[config.mk]
export PLATFORM = ihp-sg13g2
export DESIGN_NAME = mem_port_arbiter
export DESIGN_NICKNAME = d
export VERILOG_FILES = /design/src/rtl/mem_port_arbiter.sv
export SDC_FILE = /design/constraint.sdc
export NUM_CORES = 1
export LEC_CHECK = 0
export BUFFER_PORTS_ARGS = -buffer_cell sg13g2_buf_4
export CORE_MARGIN = 20
export CORE_UTILIZATION = 30
export DETAILED_ROUTE_END_ITERATION = 6
export MAX_ROUTING_LAYER = Metal4
export PLACE_DENSITY = 0.54
export SYNTH_ARGS = -nofsm -noshare
export SYNTH_HDL_FRONTEND = slang
export SYNTH_SLANG_ARGS = --single-unit
[constraint.sdc]
create_clock -name clk -period 3.3 [get_ports clk]
set_input_delay 0.66 -clock clk [delete_from_list [all_inputs] [get_ports clk]]
set_output_delay 0.66 -clock clk [all_outputs]
set_load 0.02 [all_outputs]
[src/rtl/mem_port_arbiter.sv]
// mem_port_arbiter: two-requester arbiter in front of a simple dual-port RAM.
// After reset the whole RAM is swept to CLEAR_VALUE, then the read port and
// the write port are each arbitrated round-robin between requesters A and B.
module mem_port_arbiter #(
  parameter int                    DATA_WIDTH  = 14,
  parameter int                    ADDR_WIDTH  = 6,
  parameter logic [DATA_WIDTH-1:0] CLEAR_VALUE = '0
) (
  input  logic                  clk,
  input  logic                  rst_n,
  input  logic                  a_req,
  input  logic                  a_we,
  input  logic [ADDR_WIDTH-1:0] a_addr,
  input  logic [DATA_WIDTH-1:0] a_wdata,
  input  logic                  b_req,
  input  logic                  b_we,
  input  logic [ADDR_WIDTH-1:0] b_addr,
  input  logic [DATA_WIDTH-1:0] b_wdata,
  output logic                  a_gnt,
  output logic                  b_gnt,
  output logic                  a_rvalid,
  output logic                  b_rvalid,
  output logic [DATA_WIDTH-1:0] a_rdata,
  output logic [DATA_WIDTH-1:0] b_rdata,
  output logic                  init_done,
  output logic [ADDR_WIDTH-1:0] mem_rd_addr,
  input  logic [DATA_WIDTH-1:0] mem_rd_data,
  output logic                  mem_wr_en,
  output logic [ADDR_WIDTH-1:0] mem_wr_addr,
  output logic [DATA_WIDTH-1:0] mem_wr_data
);

  typedef enum logic {INIT, RUN} state_t;

  localparam logic [ADDR_WIDTH-1:0] LAST_ADDR = '1;

  state_t                  state_q;
  logic [ADDR_WIDTH-1:0]   clr_cnt_q;
  logic                    init_done_q;
  logic                    rd_pri_q;      // 0: A holds read priority, 1: B
  logic                    wr_pri_q;      // 0: A holds write priority, 1: B
  logic                    a_pend_q;      // read granted to A last cycle
  logic                    b_pend_q;
  logic                    fwd_valid_q;   // last cycle's read hit last cycle's write
  logic [DATA_WIDTH-1:0]   fwd_data_q;
  logic [DATA_WIDTH-1:0]   a_hold_q;
  logic [DATA_WIDTH-1:0]   b_hold_q;

  logic                    run_en;
  logic                    a_rd, b_rd, a_wr, b_wr;
  logic                    rd_gnt_a, rd_gnt_b, wr_gnt_a, wr_gnt_b;
  logic [ADDR_WIDTH-1:0]   rd_addr_sel;
  logic [ADDR_WIDTH-1:0]   wr_addr_sel;
  logic [DATA_WIDTH-1:0]   wr_data_sel;
  logic [DATA_WIDTH-1:0]   rd_resp;

  // Grants are only possible in RUN and never while reset is asserted.
  assign run_en = rst_n && (state_q == RUN);
  assign a_rd   = a_req & ~a_we;
  assign b_rd   = b_req & ~b_we;
  assign a_wr   = a_req & a_we;
  assign b_wr   = b_req & b_we;

  assign rd_gnt_a = run_en & a_rd & (~b_rd | ~rd_pri_q);
  assign rd_gnt_b = run_en & b_rd & ~rd_gnt_a;
  assign wr_gnt_a = run_en & a_wr & (~b_wr | ~wr_pri_q);
  assign wr_gnt_b = run_en & b_wr & ~wr_gnt_a;

  assign a_gnt = rd_gnt_a | wr_gnt_a;
  assign b_gnt = rd_gnt_b | wr_gnt_b;

  assign rd_addr_sel = rd_gnt_a ? a_addr  : b_addr;
  assign wr_addr_sel = wr_gnt_a ? a_addr  : b_addr;
  assign wr_data_sel = wr_gnt_a ? a_wdata : b_wdata;

  // RAM port drive: clear sweep in INIT, granted accesses in RUN.
  always_comb begin
    mem_rd_addr = '0;
    mem_wr_en   = 1'b0;
    mem_wr_addr = '0;
    mem_wr_data = '0;
    if (rd_gnt_a || rd_gnt_b) begin
      mem_rd_addr = rd_addr_sel;
    end
    if (rst_n && state_q == INIT) begin
      mem_wr_en   = 1'b1;
      mem_wr_addr = clr_cnt_q;
      mem_wr_data = CLEAR_VALUE;
    end else if (wr_gnt_a || wr_gnt_b) begin
      mem_wr_en   = 1'b1;
      mem_wr_addr = wr_addr_sel;
      mem_wr_data = wr_data_sel;
    end
  end

  // Read responses come straight from the RAM (or the forwarding register)
  // in the cycle after the grant; otherwise the last delivered word is held.
  assign rd_resp   = fwd_valid_q ? fwd_data_q : mem_rd_data;
  assign a_rvalid  = a_pend_q & rst_n;
  assign b_rvalid  = b_pend_q & rst_n;
  assign a_rdata   = a_rvalid ? rd_resp : a_hold_q;
  assign b_rdata   = b_rvalid ? rd_resp : b_hold_q;
  assign init_done = init_done_q;

  // Sweep FSM, round-robin priority, read pipeline and forwarding state.
  always_ff @(posedge clk) begin
    if (!rst_n) begin
      state_q     <= INIT;
      clr_cnt_q   <= '0;
      init_done_q <= 1'b0;
      rd_pri_q    <= 1'b0;
      wr_pri_q    <= 1'b0;
      a_pend_q    <= 1'b0;
      b_pend_q    <= 1'b0;
      fwd_valid_q <= 1'b0;
      fwd_data_q  <= '0;
      a_hold_q    <= '0;
      b_hold_q    <= '0;
    end else begin
      case (state_q)
        INIT: begin
          clr_cnt_q <= clr_cnt_q + 1'b1;
          if (clr_cnt_q == LAST_ADDR) begin
            state_q     <= RUN;
            init_done_q <= 1'b1;
          end
        end
        RUN: begin
          if (rd_gnt_a)      rd_pri_q <= 1'b1;
          else if (rd_gnt_b) rd_pri_q <= 1'b0;
          if (wr_gnt_a)      wr_pri_q <= 1'b1;
          else if (wr_gnt_b) wr_pri_q <= 1'b0;
        end
        default: state_q <= INIT;
      endcase
      a_pend_q    <= rd_gnt_a;
      b_pend_q    <= rd_gnt_b;
      // The RAM's read-during-write result is unknown, so a same-address
      // read/write pair is answered from here instead.
      fwd_valid_q <= (rd_gnt_a | rd_gnt_b) & (wr_gnt_a | wr_gnt_b)
                     & (rd_addr_sel == wr_addr_sel);
      fwd_data_q  <= wr_data_sel;
      if (a_pend_q) a_hold_q <= rd_resp;
      if (b_pend_q) b_hold_q <= rd_resp;
    end
  end

endmodule

# Word-level counts from Yosys, hierarchy flattened
# Cells that the tools add are included.
dict set report classes {
  n_addsub 1
  eq_ne 2
  mux 19
  n_bitwise 31
  reduce_logical 9
}
# cell count
set op_table {}
lappend op_table {{two-way mux 14 bit} 6}
lappend op_table {{two-way mux 6 bit} 5}
lappend op_table {{AND 1 bit} 16}
lappend op_table {{NOT 1 bit} 9}
lappend op_table {{two-way mux 1 bit} 8}
lappend op_table {{adder 6 x 1 -> 6 bit (second input constant)} 1}
lappend op_table {{== test 6 bit} 1}
lappend op_table {{== test 6 bit (second input constant)} 1}
lappend op_table {{bitwise OR 1 bit} 6}
lappend op_table {{AND reduction 2 bit} 3}
lappend op_table {{nonzero test 2 bit} 2}
lappend op_table {{logical AND 1 bit} 2}
lappend op_table {{logical OR 1 bit} 2}
dict set report word_totals {
  register_bits 55
  input_bits 60
  out_inout_bits 60
  word_cells 73
}

# Depth between registers and ports, before layout
# Gate-level depths: netlist of the first run.
dict set report logic_depth {
  word_depth 10
  depth_mapped 6
  ltp_nobuf 4
}

# Worst setup path before layout of the first run
# Ideal clock, no wire load.
dict set report synth_timing {
  kind {input -> output}
  from {input rst_n}
  to {output mem_wr_addr[0]}
  t_arrival_ns 1.380
  required_time_ns 2.640
  slack_ns 1.260
  cell_stages 5
  n_path_buf 1
  path_cell_list {and2_2 and4_2 buf_8 mux2_1 a21o_1}
}
dict set report synth_via {
  elab_chain_cells 8
  elab_cells_between_ends 11
  classes_between {mux: 3; bitwise: 5; reduce/logical: 3}
}
# element line
set synth_lines {}
lappend synth_lines {{start, declared} 10} ;# input logic rst_n,
lappend synth_lines {{logical AND 1 bit} 58} ;# assign run_en = rst_n && (state_q == RUN);
lappend synth_lines {{AND 1 bit (2 in series)} 66} ;# assign wr_gnt_a = run_en & a_wr & (~b_wr | ~wr_pri_q);
lappend synth_lines {{NOT 1 bit} 67} ;# assign wr_gnt_b = run_en & b_wr & ~wr_gnt_a;
lappend synth_lines {{AND 1 bit} 67}
lappend synth_lines {{logical OR 1 bit} 89} ;# end else if (wr_gnt_a || wr_gnt_b) begin
lappend synth_lines {{two-way mux 6 bit} 89}
lappend synth_lines {{two-way mux 6 bit (*)} 85} ;# if (rst_n && state_q == INIT) begin
lappend synth_lines {{end, declared} 29} ;# output logic [ADDR_WIDTH-1:0] mem_wr_addr,
# Mark *: on every way between the ends. The rest lies on a longest branch, timed or not.

# Worst setup path after layout of the first run
dict set report layout_timing {
  from {input rst_n}
  to {output mem_wr_addr[4]}
}
# Same word-level chain as after synthesis.

==> results of run 1 <==
-- final timing paths --
check	slack [ns]	from	end
max	0.84	rst_n	mem_wr_addr[4]
min	0.30	init_done$_SDFFE_PN0P_	init_done$_SDFFE_PN0P_
max reg2reg	1.97	state_q$_SDFF_PN0_	fwd_data_q[1]$_SDFF_PN0_
min reg2reg	0.30	init_done$_SDFFE_PN0P_	init_done$_SDFFE_PN0P_
-- cells in the mapped netlist (all sizes together) --
cell type,count
a21o,7
buf,26
tiehi,1
o21ai,29
and2,70
xor2,7
and4,1
nand2,34
nor2,36
mux2,27
nand2b,3
dfrbpq,55
nand3b,1
a21oi,48
xnor2,4
a22oi,1
inv,7
nor4,1
nand3,2
nor3,2
and3,3
nor2b,16
nand4,5
-- routing by layer --
| layer | up-vias | global-route usage (%) | wire length [um] |
|---|---|---|---|
| Metal1 | 1639 | - | - |
| Metal2 | 1305 | 14.6 | 7660 |
| Metal3 | 15 | 9.46 | 6280 |
| Metal4 | 0 | 0 | 63 |
| Metal5 | - | - | 0 |
-- power breakdown --
group | internal (uW) | switching (uW)
registers | 914 | 4.74
logic | 56.9 | 43.2
clock network | 202 | 160
-- layout by cell type, fill, tap and decap left out, drive strengths merged, types with 2 or more instances in the layout --
master / count
buf: 158
and2: 70
dfrbpq: 55
tiehi: 55
a21oi: 48
nor2: 36
nand2: 34
o21ai: 29
mux2: 27
nor2b: 16
inv: 8
a21o: 7
xor2: 7
nand4: 5
xnor2: 4
nand2b: 3
and3: 3
nand3: 2
nor3: 2
-- critical path, delay by kind of cell --
family                 cells  cell delay [ns]
muxes                      1             0.22
AOI/OAI and AO/OA          1             0.12
buffers and inverters      3             0.43
and+or+nand+nor            2             0.37
-- state kept, by name, indices dropped and copies added, names as in the netlist --
name,cells
a_hold_q,14
a_pend_q,1
b_hold_q,14
b_pend_q,1
clr_cnt_q,6
fwd_data_q,14
fwd_valid_q,1
init_done,1
rd_pri_q,1
state_q,1
wr_pri_q,1
-- cell families after synthesis --
| kind of cell | Yosys count |
|---|---|
| other | 1 |
| flip-flops | 55 |
| buffers and inverters | 33 |
| XOR/XNOR | 11 |
| multiplexers | 27 |
| AO/OA/AOI/OAI | 85 |
| AND/OR/NAND/NOR | 174 |
-- per-stage QoR --
stage	std cells	setup slack (ns)	power, uW	hold WS (ns)	area [um2]
final	573	0.838	1380	0.301	8230
after global routing	573	0.753	1430	0.333	8230
after CTS	573	0.822	1390	0.305	8230
after detailed placement	563	0.823	1030	0.289	8020
after global placement	563	0.865	1030	0.290	8020
after floorplan	440	1.26	971	0.283	6310
-- area by class of cell --
| type | count | area (um2) | area share, % |
|---|---|---|---|
| sequential | 55 | 2690 | 32.7 |
| clock inverter | 1 | 5.44 | 0.0661 |
| multi-input combinational | 297 | 2940 | 35.7 |
| clock buffer | 9 | 212 | 2.58 |
| inverter | 7 | 38.1 | 0.463 |
| timing repair buffer | 149 | 1950 | 23.6 |
| tie | 55 | 399 | 4.85 |
==> results.json, run 1 <==
{
  "cellPowerDensity_nw_per_um2": 168,
  "areaGrowthSynthToFinish_pct": 39.1,
  "finalCritPeriodShare_pct": 74.6,
  "cp-start-kind": "input port",
  "post_synth_and_or_nand_nor_area_fraction_pct": 25.1,
  "worst_case_reg_to_reg_path_depth": 5,
  "postCtsHoldBufs": 0,
  "cts_buffer_depth": 2,
  "xor_xnor_cell_area_share_of_the_yosys_netlist_pct": 2.70,
  "synth-compound-area-share_pct": 13.6,
  "dr_total_vias": 2959,
  "setup_viol": 0,
  "path_class": "in -> out",
  "routed_via_density": 5.16,
  "synth_top_cell_by_area": "dfrbpq_1",
  "grt_start_max_net_pins": 9,
  "clk_pin_slew_worst_paths_ns": 0.03,
  "p_leak_uw": 0.724,
  "timing_max_transition_violations_final": 0,
  "final.fill_count": 1217,
  "irDropWorstVdd_mv": 7.18,
  "outcome": "finished, final reports clean",
  "avgSynthCellArea_um2": 15.3,
  "critical_path_capture_point_type": "output port",
  "path_common_cell": "buf_4",
  "timing_hold_violations_final": 0,
  "clock_tree_from_tritoncts": "built",
  "synth_area_leaders": "dfrbpq_1, and2_1, mux2_1",
  "postRouteWirelength_um": 14000,
  "path_cells": "buf_4, and2_2, and4_2, buf_1, mux2_1, a21o_1, buf_4",
  "yosysUniqueCellTypes": 28,
  "detailed_place_hpwl_um": 11900,
  "post-route-drc-count": 0,
  "max_freq_mhz": 406,
  "worst-endpoint-required_ns": 2.64,
  "dieWidth_um": 180,
  "ant_nets": 0,
  "hold_path_depth": 2,
  "timing.max_slew.rel_slack_pct": 87.9,
  "drt_iter0_drc": 65,
  "clock_tree.htree_level_count": 3,
  "cts_setup_buffers": 0,
  "synthesis.area_um2": 5920,
  "fin_worst_skew_ns": 0.00276,
  "timing.critical_path.fanout_max": 8,
  "cts_made_buffers": 9,
  "max_stage_delay_ns": 0.25,
  "cap_viol_max_count": 0,
  "postSynthCellCount": 386,
  "well_tap_count": 0,
  "die_area_um2": 32600,
  "io_buffer_count": 119,
  "number_of_antenna_violations_at_the_first_check_in_global_routing": 0,
  "fanout_violations": 0,
  "grt_pass1_wl_um": 21600,
  "avgRoutedWirePerCell_um": 24.5,
  "post_route_cells_drive_above_1_share_pct": 22.9,
  "dominant_combinational_cell_family_by_area_after_synthesis": "simple AND/OR/NAND/NOR gates",
  "grt_setup_unrepaired": "false",
  "drt_first_pass_iters": 4,
  "globalplace.congestion": 0.671,
  "synth_top_area_share_pct": 45.5,
  "ff_latch_count_synth": 55,
  "grt_pass1_vias": 3239,
  "cp_slowest_cell": "and4_2",
  "cts.repair.resized": 0,
  "worst_slew_pin_slew_ns": 0.303,
  "coreArea_um2": 19100,
  "yosysWarningCount": 1,
  "track_usage_pct": 8.15,
  "grt.overflow.total": 0,
  "die_height_um": 180,
  "layout.core_utilization_pct": 43.2,
  "worstPathArrival_ns": 1.80,
  "worst_skew_pair.late_latency_ns": 0.18,
  "design.final.nets": 634,
  "root_buffer": "buf_8",
  "insertedDiodeCount": 0,
  "clkSinkCount": 55,
  "final.setup.tns_ns": 0,
  "floorplan.initialDensity_pct": 31.0,
  "final_period_minus_worst_setup_slack_ns": 2.46,
  "ios": 120,
  "seq_area_frac_synth_pct": 45.5,
  "hold_path_class": "reg -> reg",
  "floorplan.rows": 36,
  "fraction_of_synthesized_area_in_multiplexers_pct": 8.28
}
(Power assumes the default switching activity.)
==> inputs of run 2 (changes only) <==
--- a/config.mk
+++ b/config.mk
@@ -10,7 +10,7 @@
 export CORE_UTILIZATION = 30
 export DETAILED_ROUTE_END_ITERATION = 6
 export MAX_ROUTING_LAYER = Metal4
-export PLACE_DENSITY = 0.54
+export PLACE_DENSITY = 0.56
 export SYNTH_ARGS = -nofsm -noshare
 export SYNTH_HDL_FRONTEND = slang
 export SYNTH_SLANG_ARGS = --single-unit
==> constraint.sdc (replaced) <==
create_clock -name clk -period 2.2 [get_ports clk]
set_input_delay 0.44 -clock clk [delete_from_list [all_inputs] [get_ports clk]]
set_output_delay 0.44 -clock clk [all_outputs]
set_load 0.02 [all_outputs]
==> results.json, run 2 (synthesis gave the netlist of run 1 again) <==
{
  "number_of_antenna_violations_at_the_first_check_in_global_routing": 0,
  "grt_pass1_vias": 3329,
  "coreArea_um2": 19100,
  "fin_worst_skew_ns": 0.00311,
  "cp-start-kind": "input port",
  "globalplace.congestion": 0.680,
  "cts.repair.resized": 0,
  "p_int_uw": 1760,
  "dr_wl_metal3_um": 6530,
  "root_buffer": "buf_8",
  "worst-endpoint-required_ns": 1.76,
  "routed.top_layer": "Metal4",
  "ios": 120,
  "routed_via_density": 5.18,
  "worstSetupStartpoint": "rst_n",
  "final_period_minus_worst_setup_slack_ns": 1.94,
  "post_route_cells_drive_above_1_share_pct": 23.5,
  "drt_first_pass_iters": 4,
  "worst_slew_pin_slew_ns": 0.273,
  "share_seq_of_total_power_pct": 66.6,
  "hold_path_class": "reg -> reg",
  "drt_iter0_drc": 74,
  "p_leak_uw": 0.722,
  "cts_buffer_depth": 2,
  "clock_tree_from_tritoncts": "built",
  "postCtsHoldBufs": 0,
  "avgRoutedWirePerCell_um": 24.1,
  "floorplan.initialDensity_pct": 31.0,
  "timing.critical_path.fanout_max": 8,
  "final.setup.tns_ns": 0,
  "fanout_violations": 0,
  "timing_hold_violations_final": 0,
  "grt_pass1_wl_um": 21900,
  "netSwitchingPower_uw": 309,
  "total_power_uw": 2070,
  "dr_total_vias": 2979,
  "detailed_place_hpwl_um": 11700,
  "worstPathArrival_ns": 1.50,
  "floorplan.rows": 36,
  "layout.cells.most_common_list": "buf_4, and2_1, dfrbpq_1, tiehi, a21oi_1",
  "hold_path_depth": 2,
  "die_height_um": 180,
  "grt.overflow.total": 0,
  "timing.max_slew.rel_slack_pct": 89.1,
  "grt_setup_unrepaired": "false",
  "worstReg2RegEnd": "fwd_data_q[10]$_SDFF_PN0_",
  "io_buffer_count": 119,
  "regToRegSetupSlack_ns": 0.95,
  "cap_viol_max_count": 0,
  "finalCritPeriodShare_pct": 88.0,
  "clock_tree.htree_level_count": 3,
  "insertedDiodeCount": 0,
  "well_tap_count": 0,
  "power.share.combinational_pct": 7.3,
  "timing_max_transition_violations_final": 0,
  "worstHoldStart": "init_done$_SDFFE_PN0P_",
  "cts_setup_buffers": 0,
  "most_common_library_cell_in_the_layout_ignoring_fill_and_taps": "buf_4",
  "worst_skew_pair.late_latency_ns": 0.18,
  "die_area_um2": 32600,
  "pwr-share-clk_pct": 26.1,
  "design.final.nets": 636,
  "irDropWorstVdd_mv": 1.60,
  "max_freq_mhz": 517,
  "post-route-drc-count": 0,
  "track_usage_pct": 8.20,
  "cts_made_buffers": 9,
  "routed_length_on_metal2_um": 7290,
  "switching_share_pct": 14.9,
  "clk_pin_slew_worst_paths_ns": 0.03,
  "worst_case_reg_to_reg_path_depth": 5,
  "grt_start_max_net_pins": 9,
  "path_class": "in -> out",
  "routed-wl-metal4_um": 43,
  "outcome": "finished, final reports clean",
  "postRouteWirelength_um": 13900,
  "dieWidth_um": 180,
  "clkSinkCount": 55,
  "critical_path_capture_point_type": "output port",
  "final.fill_count": 1212,
  "setup_viol": 0,
  "largestRegisters": "a_hold_q: 14 flops, b_hold_q: 14 flops, fwd_data_q: 14 flops",
  "areaGrowthSynthToFinish_pct": 39.5,
  "ant_nets": 0,
  "cellPowerDensity_nw_per_um2": 251,
  "worst_r2r_startpoint": "state_q$_SDFF_PN0_",
  "holdPathEnd": "init_done$_SDFFE_PN0P_"
}
## run 2: changes by cell type in the layout (fill, tap and decap cells not counted)
| cell | previous run | this run |
|---|---|---|
| buf_1 | 30 | 28 |
| buf_2 | 0 | 4 |
## run 2: cell type report
type / instances / area [um2] / area share [%]
clock buffer: 9 / 212 / 2.57
clock inverter: 1 / 5.44 / 0.0659
inverter: 7 / 38.1 / 0.462
multi-input combinational: 297 / 2940 / 35.6
sequential: 55 / 2690 / 32.6
tie: 55 / 399 / 4.84
timing repair buffer: 151 / 1970 / 23.8
## run 2: power groups by stage
stage                     sequential (uW)  clock [uW]  combinational, uW
after floorplan                      1390           0               67.8
after global placement               1390           0                150
after detailed placement             1390           0                152
after CTS                            1380         554                152
after global routing                 1380         589                168
final                                1380         540                151
## run 2: worst max path at each step
stage / endpoint / slack [ns] / cells after the start
after floorplan: mem_wr_addr[0] / 0.60 / 5
after global placement: mem_wr_addr[4] / 0.28 / 7
after detailed placement: mem_wr_addr[4] / 0.25 / 7
after CTS: mem_wr_addr[4] / 0.25 / 7
after global routing: mem_rd_addr[0] / 0.19 / 7
final: mem_wr_addr[5] / 0.26 / 7
## run 2: critical path: stages
cell and delay, ns:
buf_4 0.09, and2_2 0.13, and4_2 0.25, buf_2 0.19, mux2_1 0.19, a21o_1 0.12, buf_4 0.08
## run 2: routing by layer
| metal | vias up | track usage [%] |
|---|---|---|
| Metal1 | 1644 | - |
| Metal2 | 1325 | 14.2 |
| Metal3 | 10 | 9.90 |
| Metal4 | 0 | 0 |
| Metal5 | - | - |
## run 2: metrics by stage
stage | hold slack (ns) | util (%) | worst slack (ns) | cells | cell area, um2
2_1_floorplan | 0.283 | - | 0.600 | 440 | 6310
3_3_place_gp | 0.293 | 42.1 | 0.282 | 565 | 8040
3_5_place_dp | 0.303 | 42.1 | 0.255 | 565 | 8040
4_1_cts | 0.310 | 43.3 | 0.248 | 575 | 8260
5_1_grt | 0.343 | 43.3 | 0.189 | 575 | 8260
6_report | 0.306 | 43.3 | 0.265 | 575 | 8260
==> inputs of run 3 (changes only) <==
--- a/config.mk
+++ b/config.mk
@@ -11,6 +11,7 @@
 export DETAILED_ROUTE_END_ITERATION = 6
 export MAX_ROUTING_LAYER = Metal4
 export PLACE_DENSITY = 0.56
+export RECOVER_POWER = 25
 export SYNTH_ARGS = -nofsm -noshare
 export SYNTH_HDL_FRONTEND = slang
 export SYNTH_SLANG_ARGS = --single-unit
==> results.json, run 3 (synthesis gave the netlist of run 1 again) <==
{
  "outcome": "finished, final reports clean",
  "cp-start-kind": "input port",
  "cellPowerDensity_nw_per_um2": 251,
  "routed_length_on_metal2_um": 7290,
  "holdPathEnd": "init_done$_SDFFE_PN0P_",
  "clock_tree.htree_level_count": 3,
  "die_height_um": 180,
  "critical_path_capture_point_type": "output port",
  "timing.max_slew.rel_slack_pct": 89.1,
  "post-route-drc-count": 0,
  "timing.critical_path.fanout_max": 8,
  "worst-endpoint-required_ns": 1.76,
  "dr_total_vias": 2979,
  "cts.repair.resized": 0,
  "buffer_and_inverter_count_on_the_worst_path": 3,
  "final_period_minus_worst_setup_slack_ns": 1.99,
  "fanout_violations": 0,
  "worstReg2RegEnd": "fwd_data_q[10]$_SDFF_PN0_",
  "grt.overflow.total": 0,
  "grt_pass1_vias": 3329,
  "worstHoldStart": "init_done$_SDFFE_PN0P_",
  "drt_first_pass_iters": 4,
  "clk_pin_slew_worst_paths_ns": 0.03,
  "path_common_cell": "buf_4",
  "ios": 120,
  "root_buffer": "buf_8",
  "clock_tree_from_tritoncts": "built",
  "post_route_cells_drive_above_1_share_pct": 23.0,
  "max_freq_mhz": 504,
  "worst_case_reg_to_reg_path_depth": 5,
  "cap_viol_max_count": 0,
  "timing.critical_path.max_delay_family": "simple AND/OR/NAND/NOR gates",
  "layout.cells.most_common_list": "buf_4, and2_1, dfrbpq_1, tiehi, a21oi_1",
  "worstPathArrival_ns": 1.55,
  "drt_iter0_drc": 74,
  "dpl.cell_count": 565,
  "cp_slowest_cell": "and4_1",
  "floorplan.initialDensity_pct": 31.0,
  "regToRegSetupSlack_ns": 0.90,
  "grt_setup_unrepaired": "false",
  "layout.area.seq_um2": 2690,
  "timing_hold_violations_final": 0,
  "routed_via_density": 5.18,
  "dr_wl_metal3_um": 6540,
  "avgRoutedWirePerCell_um": 24.1,
  "cts_buffer_depth": 2,
  "path_class": "in -> out",
  "number_of_antenna_violations_at_the_first_check_in_global_routing": 0,
  "path_depth": 7,
  "irDropWorstVdd_mv": 1.60,
  "floorplan.rows": 36,
  "setup_viol": 0,
  "coreArea_um2": 19100,
  "routed-wl-metal4_um": 43,
  "fin_worst_skew_ns": 0.00311,
  "hold_path_class": "reg -> reg",
  "layout.core_utilization_pct": 43.2,
  "grt_pass1_wl_um": 21900,
  "worst_r2r_startpoint": "state_q$_SDFF_PN0_",
  "insertedDiodeCount": 0,
  "postRouteWirelength_um": 13900,
  "ant_nets": 0,
  "final.fill_count": 1214,
  "io_buffer_count": 119,
  "die_area_um2": 32600,
  "clkSinkCount": 55,
  "final_cell_count_no_fill": 575,
  "hold_path_depth": 2,
  "worst_skew_pair.late_latency_ns": 0.18,
  "detailed_place_hpwl_um": 11700,
  "worst_slew_pin_slew_ns": 0.274,
  "timing_max_transition_violations_final": 0,
  "design.final.nets": 636,
  "max_stage_delay_ns": 0.28,
  "path_cells": "buf_4, and2_1, and4_1, buf_2, mux2_1, a21o_1, buf_4",
  "p_leak_uw": 0.722,
  "finalCritPeriodShare_pct": 90.3,
  "postCtsHoldBufs": 0,
  "multiInputGateArea_um2": 2940,
  "largestRegisters": "a_hold_q: 14 flops, b_hold_q: 14 flops, fwd_data_q: 14 flops",
  "cts_made_buffers": 9,
  "dieWidth_um": 180,
  "areaGrowthSynthToFinish_pct": 39.3,
  "final.setup.tns_ns": 0,
  "cts_setup_buffers": 0,
  "track_usage_pct": 8.20,
  "most_common_library_cell_in_the_layout_ignoring_fill_and_taps": "buf_4",
  "grt_start_max_net_pins": 9,
  "well_tap_count": 0,
  "globalplace.congestion": 0.680
}
## run 3: cell types whose count changed in the layout (fill, tap and decap cells not counted)
| cell | change |
|---|---|
| buf_4 | -1 |
| buf_1 | +1 |
| and4_2 | -1 |
| and2_2 | -1 |
| and4_1 | +1 |
| and2_1 | +1 |
## run 3: power breakdown
part           switching, uW  total (uW)  internal, uW
clock network            237         540           302
logic                   65.7         151          85.4
registers               6.51        1380          1370
total                    309        2070          1760
## run 3: final cells by class
type,count,area share [%]
clock buffer,9,2.57
clock inverter,1,0.0660
inverter,7,0.462
multi-input combinational,297,35.6
sequential,55,32.7
tie,55,4.84
timing repair buffer,151,23.8
## run 3: stage by stage
stage | power [uW] | hold slack, ns | area (um2) | setup slack, ns
final | 2070 | 0.303 | 8240 | 0.214
after global routing | 2130 | 0.343 | 8240 | 0.139
after CTS | 2080 | 0.310 | 8260 | 0.248
after detailed placement | 1540 | 0.303 | 8040 | 0.255
after global placement | 1540 | 0.293 | 8040 | 0.282
after floorplan | 1460 | 0.283 | 6310 | 0.600
## run 3: metal layers
metal   vias to the layer above  track usage (%)  share of wire, %
Metal1                     1644                -                 -
Metal2                     1325             14.2                53
Metal3                       10             9.90                47
Metal4                        0                0              0.31
Metal5                        -                -                 0
## run 3: worst reg2reg max path, delay by kind of cell (launching register included)
family	cells	stage delay, ns
buffers and inverters	1	0.20
DFF	1	0.25
muxes	1	0.20
and+or+nand+nor	3	0.53
## run 3: how the worst max path moves through the flow
stage | startpoint | slack, ns | end
after global routing | rst_n | 0.14 | mem_wr_addr[5]
after CTS | rst_n | 0.25 | mem_wr_addr[4]
after floorplan | rst_n | 0.60 | mem_wr_addr[0]
final | rst_n | 0.21 | mem_wr_addr[3]
after detailed placement | rst_n | 0.25 | mem_wr_addr[4]
after global placement | rst_n | 0.28 | mem_wr_addr[4]
